===== config.mk =====
export PLATFORM = asap7
export DESIGN_NAME = di_pulse_meas
export DESIGN_NICKNAME = d
export VERILOG_FILES = /design/src/rtl/di_pkg.sv /design/src/rtl/di_edge_det.sv /design/src/rtl/di_pulse_meas.sv
export SDC_FILE = /design/constraint.sdc
export NUM_CORES = 1
export LEC_CHECK = 0
export ABC_AREA = 1
export BUFFER_PORTS_ARGS = -buffer_cell BUFx2_ASAP7_75t_R
export CORE_ASPECT_RATIO = 1.1
export CORE_MARGIN = 1.5
export CORE_UTILIZATION = 55
export CORNER = TC
export DETAILED_ROUTE_END_ITERATION = 10
export GPL_TIMING_DRIVEN = 0
export PLACE_DENSITY = 0.77
export RECOVER_POWER = 100
export SYNTH_ARGS = -nofsm -noshare
export SYNTH_HDL_FRONTEND = slang
export SYNTH_HIERARCHICAL = 1
export SYNTH_MINIMUM_KEEP_SIZE = 0
export SYNTH_SLANG_ARGS = --single-unit

===== constraint.sdc =====
# times in ps, capacitances in fF
create_clock -name clk -period 340 [get_ports clk]
set_input_delay 17 -clock clk [delete_from_list [all_inputs] [get_ports clk]]
set_output_delay 17 -clock clk [all_outputs]
set_load 0.5 [all_outputs]

===== src/rtl/di_pkg.sv =====
// Shared definitions for the DI pulse-measurement channel: state encodings and default widths.
package di_pkg;

  typedef logic [1:0] state_t;

  localparam state_t S_INIT = 2'd0;
  localparam state_t S_LOW  = 2'd1;
  localparam state_t S_HIGH = 2'd2;
  localparam state_t S_SKIP = 2'd3;

  localparam int unsigned DI_CNT_W       = 16;
  localparam int unsigned DI_WID_W       = 24;
  localparam int unsigned DI_TIMEOUT_DEF = 5000000;

endpackage


===== src/rtl/di_edge_det.sv =====
// Edge detector for a clk-synchronous DI level: one delay register plus combinational strobes.
module di_edge_det (
  input  logic clk,
  input  logic rst,
  input  logic level,
  output logic rise_c,
  output logic fall_c
);

  logic level_d;

  always_ff @(posedge clk) begin
    if (rst) level_d <= 1'b0;
    else     level_d <= level;
  end

  assign rise_c = level & ~level_d;
  assign fall_c = ~level & level_d;

endmodule


===== src/rtl/di_pulse_meas.sv =====
// DI pulse measurement: rise/fall strobes, high-pulse width, pulse count with sticky wrap flag.
// Optional stuck-high detection is built only when DI_PULSE_TIMEOUT_EN is defined.
module di_pulse_meas
  import di_pkg::*;
#(
  parameter int unsigned CNT_W   = DI_CNT_W,
  parameter int unsigned WID_W   = DI_WID_W,
  parameter int unsigned TIMEOUT = DI_TIMEOUT_DEF
) (
  input  logic             clk,
  input  logic             rst,
  input  logic             in_i,
  input  logic             clr_i,
  output logic             rise_o,
  output logic             fall_o,
  output logic [WID_W-1:0] width_o,
  output logic             width_vld_o,
  output logic [CNT_W-1:0] pulse_cnt_o,
  output logic             ovf_o,
  output logic             timeout_o
);

  localparam logic [WID_W-1:0] WID_MAX = '1;

  state_t           state;
  state_t           state_nxt;
  logic             rise_c;
  logic             fall_c;
  logic             rise_nxt_c;
  logic             fall_nxt_c;
  logic             wvld_nxt_c;
  logic             start_c;
  logic             meas_c;
  logic [WID_W-1:0] wcnt;

  di_edge_det u_edge (
    .clk    (clk),
    .rst    (rst),
    .level  (in_i),
    .rise_c (rise_c),
    .fall_c (fall_c)
  );

  always_ff @(posedge clk) begin
    if (rst) state <= S_INIT;
    else     state <= state_nxt;
  end

  always_comb begin
    state_nxt = state;
    case (state)
      S_INIT:         state_nxt = in_i ? S_SKIP : S_LOW;
      S_LOW:          if (rise_c) state_nxt = S_HIGH;
      S_HIGH, S_SKIP: if (fall_c) state_nxt = S_LOW;
      default:        state_nxt = S_INIT;
    endcase
  end

  // INIT only captures the level; a fall out of SKIP has no known start, so no width.
  always_comb begin
    rise_nxt_c = 1'b0;
    fall_nxt_c = 1'b0;
    wvld_nxt_c = 1'b0;
    start_c    = 1'b0;
    meas_c     = 1'b0;
    case (state)
      S_LOW: begin
        rise_nxt_c = rise_c;
        start_c    = rise_c;
      end
      S_HIGH: begin
        fall_nxt_c = fall_c;
        wvld_nxt_c = fall_c;
        meas_c     = ~fall_c;
      end
      S_SKIP:  fall_nxt_c = fall_c;
      default: ;
    endcase
  end

  always_ff @(posedge clk) begin
    if (rst) begin
      rise_o      <= 1'b0;
      fall_o      <= 1'b0;
      width_vld_o <= 1'b0;
      width_o     <= '0;
      wcnt        <= '0;
      pulse_cnt_o <= '0;
      ovf_o       <= 1'b0;
    end else begin
      rise_o      <= rise_nxt_c;
      fall_o      <= fall_nxt_c;
      width_vld_o <= wvld_nxt_c;
      if (start_c)                        wcnt <= WID_W'(1);
      else if (meas_c && wcnt != WID_MAX) wcnt <= wcnt + WID_W'(1);
      if (wvld_nxt_c) width_o <= wcnt;
      // A clear coinciding with a rise leaves that rise counted.
      if (clr_i) begin
        pulse_cnt_o <= CNT_W'(rise_nxt_c);
        ovf_o       <= 1'b0;
      end else if (rise_nxt_c) begin
        pulse_cnt_o <= pulse_cnt_o + CNT_W'(1);
        if (&pulse_cnt_o) ovf_o <= 1'b1;
      end
    end
  end

`ifdef DI_PULSE_TIMEOUT_EN
  localparam int unsigned    TO_W   = (TIMEOUT > 0) ? $clog2(TIMEOUT + 1) : 1;
  localparam logic [TO_W-1:0] TO_LIM = TO_W'(TIMEOUT);

  logic            enter_c;
  logic            stuck_c;
  logic [TO_W-1:0] scnt;
  logic [TO_W-1:0] scnt_nxt;

  assign enter_c = start_c || (state == S_INIT && in_i);
  assign stuck_c = (state == S_HIGH || state == S_SKIP) && !fall_c;

  // Stuck-high counter mirrors the width count but saturates at the limit.
  always_comb begin
    scnt_nxt = scnt;
    if (enter_c)                        scnt_nxt = TO_W'(1);
    else if (stuck_c && scnt != TO_LIM) scnt_nxt = scnt + TO_W'(1);
    else if (fall_nxt_c)                scnt_nxt = '0;
  end

  always_ff @(posedge clk) begin
    if (rst) begin
      scnt      <= '0;
      timeout_o <= 1'b0;
    end else begin
      scnt <= scnt_nxt;
      if (fall_nxt_c)                                     timeout_o <= 1'b0;
      else if ((enter_c || stuck_c) && scnt_nxt == TO_LIM) timeout_o <= 1'b1;
    end
  end
`else
  // TIMEOUT is still referenced so both builds share one parameter set.
  assign timeout_o = 1'b0 & (TIMEOUT != 0);
`endif

endmodule


# Word level (Yosys, flattened, before mapping)
# Cells that the tools add are included.
[totals] latchBits=0 memories=0 romBits=0 word_cells=46 ramBits=0 ff_bits=71 output_inout_bits=45
[classes] n_div=0 n_shift=0 reduce_logical=10 n_eq_ne=6 mul=0 n_addsub=2 order_cmp=0 n_mux=11 bitwise_logic=6
[op_table] cell="$add 24x1->24 const B" count=1
[op_table] cell="$ne 24x24->1 const B" count=1
[op_table] cell="$reduce_and 17->1" count=1
[op_table] cell="$add 16x1->16 const B" count=1
[op_table] cell="$reduce_or 2->1" count=4
[op_table] cell="$mux 1" count=7
[op_table] cell="$mux 2" count=3
[op_table] cell="$pmux 2 s3" count=1
[op_table] cell="$eq 2x2->1 const B" count=2
[op_table] cell="$not 1->1" count=4
[op_table] cell="$reduce_bool 2->1" count=2
[op_table] cell="$and 1x1->1" count=2
[op_table] cell="$eq 2x1->1 const B" count=1
[op_table] cell="$logic_not 2->1" count=1
[op_table] cell="$ne 2x1->1 const B" count=1
[op_table] cell="$ne 2x2->1 const B" count=1
[op_table] cell="$reduce_and 2->1" count=1
[op_table] cell="$logic_and 1x1->1" count=1

# Logic depth before layout (Yosys ltp)
# Gate-level depths: netlist (run 1).
[depth] word_depth=7 mapped_depth=10

# Cells and area by module
# Netlist (run 1), hierarchy kept.
[modules_own_cells] module="di_pulse_meas" cells_each=438 n_inst=1 area_each_um2=52.692
[modules_own_cells] module="di_edge_det" cells_each=5 n_inst=1 area_each_um2=0.729

# Least setup slack after synthesis (run 1)
# No wires, ideal clock.
[synth_timing] path_kind="register -> register" startpoint="register wcnt[0]" endpoint="register wcnt[0]" required_time_ps=319.2 path_stages_with_launch=10 n_path_buf=2 synth_period_minus_slack_ps=280.4 arrival_ps=259.5 slack_ps=59.6 setup_time_ps=20.8 path_cell_list="DFFHQNx1 -> NOR2x2 -> NAND2x2 -> NOR2x2 -> AND2x4 -> AOI21x1 -> BUFx6f -> BUFx12f -> NOR2x1 -> OAI21x1"
[synth_between] elab_chain_len=3 word_cells_on_any_way=6
[synth_rtl] item="from (decl)" line="di_pulse_meas.sv:34" text="logic [WID_W-1:0] wcnt;"
[synth_rtl] item="from (signal assigned)" line="di_pulse_meas.sv:95" text="else if (meas_c && wcnt != WID_MAX) wcnt <= wcnt + WID_W'(1);"
[synth_rtl] item="$add 24x1->24 or $ne 24x24->1 (tied branches)" line="di_pulse_meas.sv:95"
[synth_rtl] item="$mux 1 or $logic_and 1x1->1 (tied branches)" line="di_pulse_meas.sv:95"
[synth_rtl] item="$mux 1 or $reduce_bool 2->1 (tied branches)"
# Parallel ways exist; a longest one is shown, timed or not. The select of a mux whose other input is x is not followed.
# A chain may end at the register's enable or synchronous reset.

# Final worst setup path (run 1)
[layout_timing] startpoint="register u_edge.level_d" endpoint="register wcnt[1]"
[layout_between] elab_chain_len=4 word_cells_on_any_way=8
[layout_rtl] item="from (decl)" line="di_edge_det.sv:10" text="logic level_d;"
[layout_rtl] item="from (signal assigned)" line="di_edge_det.sv:14" text="else level_d <= level;"
[layout_rtl] item="$not 1->1" line="di_edge_det.sv:17" text="assign rise_c = level & ~level_d;"
[layout_rtl] item="$and 1x1->1" line="di_edge_det.sv:17"
[layout_rtl] item="named net rise_c" line="di_pulse_meas.sv:27" text="logic rise_c;"
[layout_rtl] item="$mux 1" line="di_pulse_meas.sv:66" text="case (state)"
[layout_rtl] item="$reduce_or 2->1 (no line)"
# The timed path passes the listed nets, and every way through them passes these cells.

==> qor.yml, run 1 <==
routing:
  drtIter0Drc: 73
  m4WireLength_um: 57
  m3_length_um: 473
  vias_per_cell: 6.26
  dr_total_vias: 3678
  wl_um: 939
  drt_first_pass_iters: 3
  routedWlPerCell_um: 1.60
  wl_m2_um: 377
  remaining_drc_errors: 0
  ant_nets: 0
setup_path:
  slowest_delay_ps: 65
  critPathLaunchType: "flop"
  crit-reg2reg-launch: "u_edge/level_d"
  critical-path-top-delay-family: "buffers and inverters"
  rrSetupSlack_ps: 32
  critPathBufInv: 3
  path_depth: 8
  r2r_cells: 8
  slowest_stage: "DFFHQNx1"
  worst-path-max-fanout: 10
  cp_cell_sequence: "AND2x4, AND3x1, BUFx2, NOR2x2, INVx2, BUFx3, AOI21x1, OA21x2"
  critPathCaptureType: "flop"
  criticalPathCategory: "flop to flop"
  arrival_ps: 361
  crit_required_ps: 393
  r2r-end: "wcnt[1]"
floorplanning:
  dieArea_um2: 165
  die_w_um: 12.4
  die_h_um: 13.3
  io_pins: 49
  fp-row-count: 37
  start_util_pct: 57.2
  fp.coreArea_um2: 93.3
cells_and_area:
  final_common_cell: "INVx1"
  drive_gt1_share_pct: 30.4
  final_cell_mix: "80 x INVx1, 78 x BUFx2, 71 x DFFHQNx1"
  diodes: 0
  area_growth_pct: 14.9
  nNetsFinal: 513
  final_cells: 588
sta:
  hold_violations: 0
  drv_slew: 0
  tightest_slew_ps: 72.4
  holdWs_ps: 7.37
  rsz0062_at_grt: "no"
  min_period_ps: 308
  clock_skew_ps: 5.56
  setup-tns-final_ps: 0
  relSlewSlack_pct: 77.4
  finalSetupViolations: 0
  fmax_mhz: 3240
  worst_slack_ps: 31.7
  finalCritPeriodShare_pct: 90.7
synthesis:
  ys_seq_area_share_pct: 38.8
  synth.avg_cell_area_um2: 0.121
  yosysWarnings: 33
  synth_cell_types: 29
  synth.net_count: 447
  syn-cell-area_um2: 53.4
  syn_inst: 443
  synth-seq-cells: 71
power:
  power_per_cell_area_nw_per_um2: 7820
  switchingPower_mw: 0.115
  p_sw_share_pct: 23.9
  p_total_mw: 0.480
  p_int_mw: 0.366
  pwr-share-seq_pct: 53.1
  pwr-share-clk_pct: 37.8
  total_leakage_power_nw: 55.7
  ir_drop_uv: 2800
  comb_power_share_pct: 9.2
hold_path:
  holdPathStages: 4
  worstHoldStart: "in_i"
  hold_path_class: "input port to flop"
  hold_end: "state[1]"
global_routing:
  track_usage_pct: 7.20
  grt_pass1_vias: 3419
  grt_max_degree: 12
  grt-ovfl-total: 0
  grt_first_pass_wirelength_um: 1550
clocking:
  cts_buffers: 9
  cts_htree_levels: 3
  tritoncts: "done"
  post_cts_resized: 0
  cts_root_buf: "BUFx2"
  clk_pin_slew_ps: 34
  clock_path_buffers: 2
  clk_latency_ps: 65
  clock-sinks: 71
placement:
  gp_congestion: 0.520
  dp.cells: 564
  place_worst_setup_slack_ps: 39.5
  place.detailed.hpwl_um: 714
  portBuffers: 47
flow_run:
  drv_cap: 0
run_status:
  run_status: "complete, no violations"
==> per-layer routing <==
layer	track usage, %	share of wire, %	vias up
M1	-	-	1521
M2	15.8	40	1956
M3	14.8	50	151
M4	1.69	6.1	50
M5	2.79	3.3	0
M6	0	0	0
M7	0	0	-
==> worst max-delay path by stage <==
stage                         from  endpoint  slack (ps)
detailed placement         wcnt[0]   wcnt[0]          40
floorplan                  wcnt[0]   wcnt[0]          60
global route               wcnt[0]   wcnt[6]          18
CTS                        wcnt[0]  wcnt[18]          34
finish              u_edge/level_d   wcnt[1]          32
global placement           wcnt[0]  wcnt[12]          43
==> what timing repair did <==
item	in CTS	in global routing
hold buffers	7	1
endpoints found under the hold margin	7	1
setup buffers	0	0
==> power groups by stage <==
stage / Combinational, mW / Sequential [mW] / Clock, mW
floorplan: 0.0345 / 0.266 / 0
global placement: 0.0427 / 0.266 / 0
detailed placement: 0.0430 / 0.266 / 0
CTS: 0.0446 / 0.255 / 0.183
global route: 0.0467 / 0.255 / 0.192
finish: 0.0441 / 0.255 / 0.181
==> worst register-to-register path, delay by kind of cell (launching register included) <==
kind	cells	stage delay (ps)
buffers and inverters	3	109
AND/OR/NAND/NOR	3	80
flip-flops	1	65
AO/OA/AOI/OAI	2	44
==> final cells by class <==
cell class	count	area, um^2
plain buffers	16	1.46
clock buffers	16	1.88
fillers	542	32.0
inverters	83	3.67
multi-input cells	272	27.4
flip-flops and latches	71	20.7
well taps	74	2.16
tie cells	1	0.0437
repair buffers	55	4.01
==> cell usage after synthesis, drive strengths merged <==
cell	instances	share of area [%]
INV	83	6.9
DFFHQN	71	39
NAND2	62	10
NOR2	56	9.6
AOI21	32	7.0
OA211	26	5.7
AND2	23	4.0
OAI21	17	3.7
BUF	16	2.8
AND3	15	2.5
AO21	13	2.1
OA21	7	1.3
NOR3	6	1.8
NAND3	4	1.2
OR2	3	0.49
OR3	3	0.49
AND4	1	0.19
AOI211	1	0.33
OR4	1	0.19
OR5	1	0.22
TIELO	1	0.082
XOR2	1	0.30
==> sequential cells by signal, summed over array words and instances, names as in the netlist <==
signal,cells
state,2
pulse_cnt_o,16
rise_o,1
width_o,24
u_edge/level_d,1
wcnt,24
ovf_o,1
width_vld_o,1
fall_o,1
==> kinds of logic after synthesis <==
group,Yosys count,share of synthesized area (%)
buf+inv,99,9.69
simple gates,175,31.0
flops,71,38.8
other cells,1,0.0819
xor+xnor,1,0.300
compound gates,96,20.2
==> through the flow <==
stage / area (um^2) / util [%]
3_3_place_gp: 59.0 / 63.2
5_1_grt: 61.4 / 65.8
4_1_cts: 61.4 / 65.8
3_5_place_dp: 59.0 / 63.2
6_report: 61.4 / 65.8
2_1_floorplan: 53.4 / -
No activity file was read; power rests on OpenSTA's default activity.
==> run 2: changes to the inputs <==
- BUFFER_PORTS_ARGS: -buffer_cell BUFx2_ASAP7_75t_R -> default
- DONT_BUFFER_PORTS: default -> 1
- PLACE_DENSITY: 0.77 -> 0.73
==> run 2 against run 1 <==
Compared with the run above:
- global-route usage is 0.24 points lower
- total power grew 3.1%
- critical endpoint is now wcnt[18]
- sequential power barely moved
- design area down 4.6%
- die area did not move
==> qor.yml, run 2 (synthesis gave the netlist of run 1 again) <==
setup_path:
  r2r_cells: 9  # +1
  critPathLaunchType: "flop"
  critPathCaptureType: "flop"
  r2r-end: "wcnt[18]"
  arrival_ps: 364  # +3 ps
  crit_required_ps: 389  # -4 ps
  criticalPathCategory: "flop to flop"
  worst-path-max-fanout: 10  # unchanged
  crit-reg2reg-launch: "wcnt[0]"
  rrSetupSlack_ps: 25  # -6 ps
cells_and_area:
  top_regs: "wcnt x24, width_o x24, pulse_cnt_o x16"
  drive_gt1_share_pct: 23.9  # -6.5 points
  area_growth_pct: 9.63
  final_cell_mix: "81 x INVx1, 71 x DFFHQNx1, 60 x NAND2x1"
  nNetsFinal: 472  # -8.0%
  final_core_util_pct: 62.8  # -3.0 points
  final_cells: 547  # -7.0%
  final_common_cell: "INVx1"
  diodes: 0  # unchanged
  fin_area_um2: 58.6  # -4.6%
power:
  p_total_mw: 0.495  # +3.1%
  total_leakage_power_nw: 50.7  # -8.8%
  ir_drop_uv: 3610  # +29%
  power_per_cell_area_nw_per_um2: 8450  # +8.0%
clocking:
  cts_buffers: 9  # unchanged
  cts_setup_buffers: 0  # unchanged
  clock-sinks: 71  # unchanged
  clock_path_buffers: 2  # unchanged
  tritoncts: "done"
  clk_latency_ps: 66  # about the same
  cts_hold_buffers: 13  # +6
  clk_pin_slew_ps: 39  # +5 ps
  cts_root_buf: "BUFx2"
  cts_htree_levels: 3  # unchanged
  post_cts_resized: 0  # unchanged
run_status:
  run_status: "complete, no violations"
sta:
  min_period_ps: 315  # +6.47 ps
  holdWs_ps: 11.6  # +4.19 ps
  drv_slew: 0  # unchanged
  rsz0062_at_grt: "no"
  fmax_mhz: 3180  # -2.1%
  tightest_slew_ps: 79.8  # +7.46 ps
  clock_skew_ps: 6.57  # +1.00 ps
  worst_slack_ps: 25.3  # -6.47 ps
  finalCritPeriodShare_pct: 92.6  # +1.9 points
  hold_violations: 0  # unchanged
  finalSetupViolations: 0  # unchanged
  relSlewSlack_pct: 75.0  # -2.3 points
  setup-tns-final_ps: 0  # unchanged
routing:
  drt_first_pass_iters: 4  # +1
  drtIter0Drc: 66  # -9.6%
  dr_total_vias: 3492  # -5.1%
  vias_per_cell: 6.38  # +2.1%
  wl_um: 931  # -0.85%
  remaining_drc_errors: 0  # unchanged
  ant_nets: 0  # unchanged
  routedWlPerCell_um: 1.70  # +6.6%
placement:
  place.detailed.hpwl_um: 719  # +0.69%
  gp_congestion: 0.506  # -2.7%
  dp.cells: 517  # -8.3%
  place_worst_setup_slack_ps: 39.5  # -0.00200 ps
  dpl-instance-area_um2: 55.6  # -5.8%
  portBuffers: 0  # -100%
floorplanning:
  io_pins: 49  # unchanged
  die_h_um: 13.3  # unchanged
  fp.coreArea_um2: 93.3  # unchanged
  die_w_um: 12.4  # unchanged
  dieArea_um2: 165  # unchanged
  fp-row-count: 37  # unchanged
  start_util_pct: 57.2  # unchanged
flow_run:
  drv_cap: 0  # unchanged
global_routing:
  grt_first_pass_wirelength_um: 1500  # -3.7%
  grt_max_degree: 14  # +2
  track_usage_pct: 6.97  # -0.24 points
  grt_pass1_vias: 3283  # -4.0%
  grt-ovfl-total: 0  # unchanged
hold_path:
  worstHoldStart: "in_i"
  holdPathStages: 5  # +1
  hold_path_class: "input port to flop"
  hold_end: "pulse_cnt_o[15]"
## run 2: area by class of cell
| class | count | area [um^2] |
|---|---|---|
| inverters | 83 | 3.66 |
| flip-flops and latches | 71 | 20.7 |
| clock buffers | 12 | 1.74 |
| tie cells | 1 | 0.0437 |
| fillers | 515 | 34.8 |
| well taps | 74 | 2.16 |
| plain buffers | 16 | 1.46 |
| repair buffers | 14 | 1.02 |
| clock inverters | 4 | 0.350 |
| multi-input cells | 272 | 27.4 |
## run 2: power breakdown
group	internal, mW	switching (mW)
combinational	0.0162	0.0261
sequential	0.251	0.00294
clock	0.103	0.0954
## run 2: layer usage
layer / routed length, um / GRT usage [%] / part of all wire [%] / up-vias
M1: - / - / - / 1439
M7: 0 / 0 / 0 / -
M5: 32 / 2.06 / 3.4 / 0
M4: 81 / 2.66 / 8.7 / 42
M6: 0 / 0 / 0 / 0
M3: 462 / 14.5 / 50 / 146
M2: 355 / 14.6 / 38 / 1865
## run 2: worst max path at each step
| stage | startpoint | cells past startpoint | endpoint |
|---|---|---|---|
| floorplan | wcnt[0] | 9 | wcnt[0] |
| global placement | wcnt[0] | 9 | wcnt[0] |
| detailed placement | wcnt[0] | 9 | wcnt[0] |
| CTS | wcnt[0] | 9 | wcnt[6] |
| global route | wcnt[0] | 9 | wcnt[6] |
| finish | wcnt[0] | 9 | wcnt[18] |
## run 2: worst max-delay path, cell delays in order, from the launching register on
cell and delay, ps:
DFFHQNx1 70, NOR2x1 37, NAND2x2 34, NOR2x2 29, AND2x4 29, AOI21x1 20
BUFx6f 28, BUFx12f 23, OAI21x1 13, AOI21x1 12
==> run 3: changes to the inputs <==
- ABC_AREA: 1 -> default
- clock period: 340 -> 400 ps (I/O delays scaled with it)
==> run 3 against run 2 <==
Compared with the run above:
- maximum frequency is 7.7% lower
- routed wire length down 17%
- die area is 10% lower
- hold slack worse by 4.3 ps
- sequential power is 15% lower
- design area down 14%
- count of clock-buffer cells in the layout grew 2
- synthesized cell count fell by 20%
==> qor.yml, run 3 <==
run_status:
  run_status: "complete, no violations"
sta:
  finalSetupViolations: 0  # unchanged
  min_period_ps: 341  # +26.1 ps
  tightest_slew_ps: 87.9  # +8.03 ps
  finalCritPeriodShare_pct: 85.2  # -7.4 points
  hold_violations: 0  # unchanged
  worst_slack_ps: 59.1  # +33.9 ps
  fmax_mhz: 2930  # -7.7%
  holdWs_ps: 7.28  # -4.28 ps
  setup-tns-final_ps: 0  # unchanged
  drv_slew: 0  # unchanged
  rsz0062_at_grt: "no"
  relSlewSlack_pct: 72.5  # -2.5 points
  clock_skew_ps: 5.91  # -0.656 ps
cells_and_area:
  diodes: 0  # unchanged
  nNetsFinal: 380  # -19%
  fin_area_um2: 50.5  # -14%
  area_growth_pct: 9.07
  top_regs: "wcnt x24, width_o x24, pulse_cnt_o x16"
  final_core_util_pct: 61.5  # -1.3 points
  final_cells: 450  # -18%
  final_cell_mix: "71 x DFFHQNx1, 61 x INVx1, 38 x OA211x2"
  final_common_cell: "DFFHQNx1"
  drive_gt1_share_pct: 31.1  # +7.2 points
synthesis:
  synth_compound_area_share_pct: 18.5  # -1.7 points
  ys_top_cells_by_count: "71 x DFFHQNx1, 60 x INVx1, 38 x OA211x2, 33 x NAND2x1, 19 x OR3x1"
  synth.net_count: 358  # -20%
  yosysWarnings: 33  # unchanged
  synth_comb_area_leader: "simple AND/OR/NAND/NOR gates"
  syn-cell-area_um2: 46.3  # -13%
  synth.most_common_cell: "DFFHQNx1"
  synth-seq-cells: 71  # unchanged
  yosysTopAreaCell: "DFFHQNx1"
  synthSimpleGateAreaFrac_pct: 24.8  # -6.2 points
  syn_inst: 354  # -20%
  synth_fa_ha_area_share_pct: 0  # unchanged
  async_flop_share_pct: 0  # unchanged
  synth_ff_type: "DFFHQNx1"
  synth_area_leaders: "DFFHQNx1 45%, OA211x2 9.6%, NAND2x1 6.2%"
  synthXorXnorAreaFrac_pct: 2.08  # +1.8 points
  ys_seq_area_share_pct: 44.7  # +6.0 points
  synth_cell_types: 32  # +10%
  synth_top_area_share_pct: 44.7  # +6.0 points
  synth.avg_cell_area_um2: 0.131  # +8.5%
setup_path:
  critPathCaptureType: "flop"
  cp_cell_sequence: "OR4x1, BUFx2, OR4x1, OAI21x1, BUFx2, OA211x2"
  slowest_delay_ps: 76  # +6 ps
  slowest_stage: "DFFHQNx1"
  critPathBufInv: 2  # unchanged
  arrival_ps: 393  # +29 ps
  criticalPathCategory: "flop to flop"
  critical-path-top-delay-family: "simple AND/OR/NAND/NOR gates"
  critPathLaunchType: "flop"
  r2r_cells: 6  # -3
  path_depth: 6  # -3
  worst-path-max-fanout: 10  # unchanged
  crit_required_ps: 452  # +63 ps
global_routing:
  track_usage_pct: 6.56  # -0.41 points
  grt_first_pass_wirelength_um: 1290  # -14%
  grtUsagem4_pct: 2.77  # +0.11 points
  grt_pass1_vias: 2913  # -11%
  grt-ovfl-total: 0  # unchanged
  grt.busiest_layer: "M3"
  use_m2_pct: 13.4  # -1.2 points
  grt_max_degree: 12  # -2
  m3_usage_pct: 13.7  # -0.83 points
routing:
  remaining_drc_errors: 0  # unchanged
  wl_m2_um: 301  # -15%
  drt_first_pass_iters: 3  # -1
  m3_length_um: 383  # -17%
  routedWlPerCell_um: 1.72  # +0.93%
  ant_nets: 0  # unchanged
  drtIter0Drc: 44  # -33%
  wl_um: 773  # -17%
  dr_total_vias: 2970  # -15%
  vias_per_cell: 6.60  # +3.4%
  m4WireLength_um: 66  # -19%
floorplanning:
  die_h_um: 12.6  # -5.3%
  die_w_um: 11.7  # -5.2%
  start_util_pct: 56.4  # -0.88 points
  fp-row-count: 35  # -5.4%
  io_pins: 49  # unchanged
  dieArea_um2: 148  # -10%
  fp.coreArea_um2: 82.2  # -12%
power:
  p_total_mw: 0.382  # -23%
  power_per_cell_area_nw_per_um2: 7570  # -10%
  ir_drop_uv: 2440  # -32%
  total_leakage_power_nw: 46.2  # -9.0%
hold_path:
  hold_path_class: "input port to flop"
  holdPathStages: 5  # unchanged
flow_run:
  drv_cap: 0  # unchanged
clocking:
  tritoncts: "done"
  clk_pin_slew_ps: 33  # -6 ps
  clk_latency_ps: 64  # -2 ps
  clock_path_buffers: 2  # unchanged
  cts_setup_buffers: 0  # unchanged
  clock-sinks: 71  # unchanged
  post_cts_resized: 0  # unchanged
  cts_htree_levels: 3  # unchanged
  cts_buffers: 9  # unchanged
  cts_root_buf: "BUFx2"
placement:
  gp_congestion: 0.561  # +11%
  portBuffers: 0  # unchanged
  place_worst_setup_slack_ps: 89.5  # +50.0 ps
  place.detailed.hpwl_um: 588  # -18%
  dpl-instance-area_um2: 48.3  # -13%
  dp.cells: 424  # -18%
run 3: kinds of logic after synthesis:
kind of cell	count (synthesis)
and+or+nand+nor	121
buffers and inverters	80
AOI/OAI and AO/OA	75
DFF	71
xor gates and xnor gates	6
other	1
run 3: what timing repair did:
item | CTS | global route
endpoints found under the hold margin | 16 | 0
setup endpoints to repair | 0 | 0
hold buffers | 11 | 0
run 3: path summary, 6_finish.rpt:
path                              start  endpoint  slack (ps)
worst min register to register    ovf_o     ovf_o          52
worst max register to register  wcnt[0]   wcnt[8]          59
worst min-delay path               in_i  state[1]           7
worst max-delay path            wcnt[0]   wcnt[8]          59
run 3: where the power goes:
part           internal, mW  switching, mW
clock network        0.0701         0.0715
registers             0.213        0.00229
logic                0.0106         0.0149
total                 0.294         0.0887
run 3: cell type report:
class / count / area (um^2)
tie cells: 1 / 0.0437
clock inverters: 1 / 0.0729
flip-flops and latches: 71 / 20.7
clock buffers: 14 / 1.60
inverters: 61 / 2.67
well taps: 70 / 2.04
plain buffers: 19 / 1.57
repair buffers: 11 / 0.802
fillers: 444 / 31.7
multi-input cells: 202 / 21.0
run 3: per-layer routing:
metal  up-vias  part of all wire [%]
M1        1218                     -
M5           0                   3.0
M3         141                    50
M4          37                   8.5
M6           0                     0
M7           -                     0
M2        1574                    39
run 3: worst min-delay path, stage by stage:
cell and delay, ps:
AND2x4 15, INVx1 9, OA211x2 25, OR3x1 15
INVx1 6
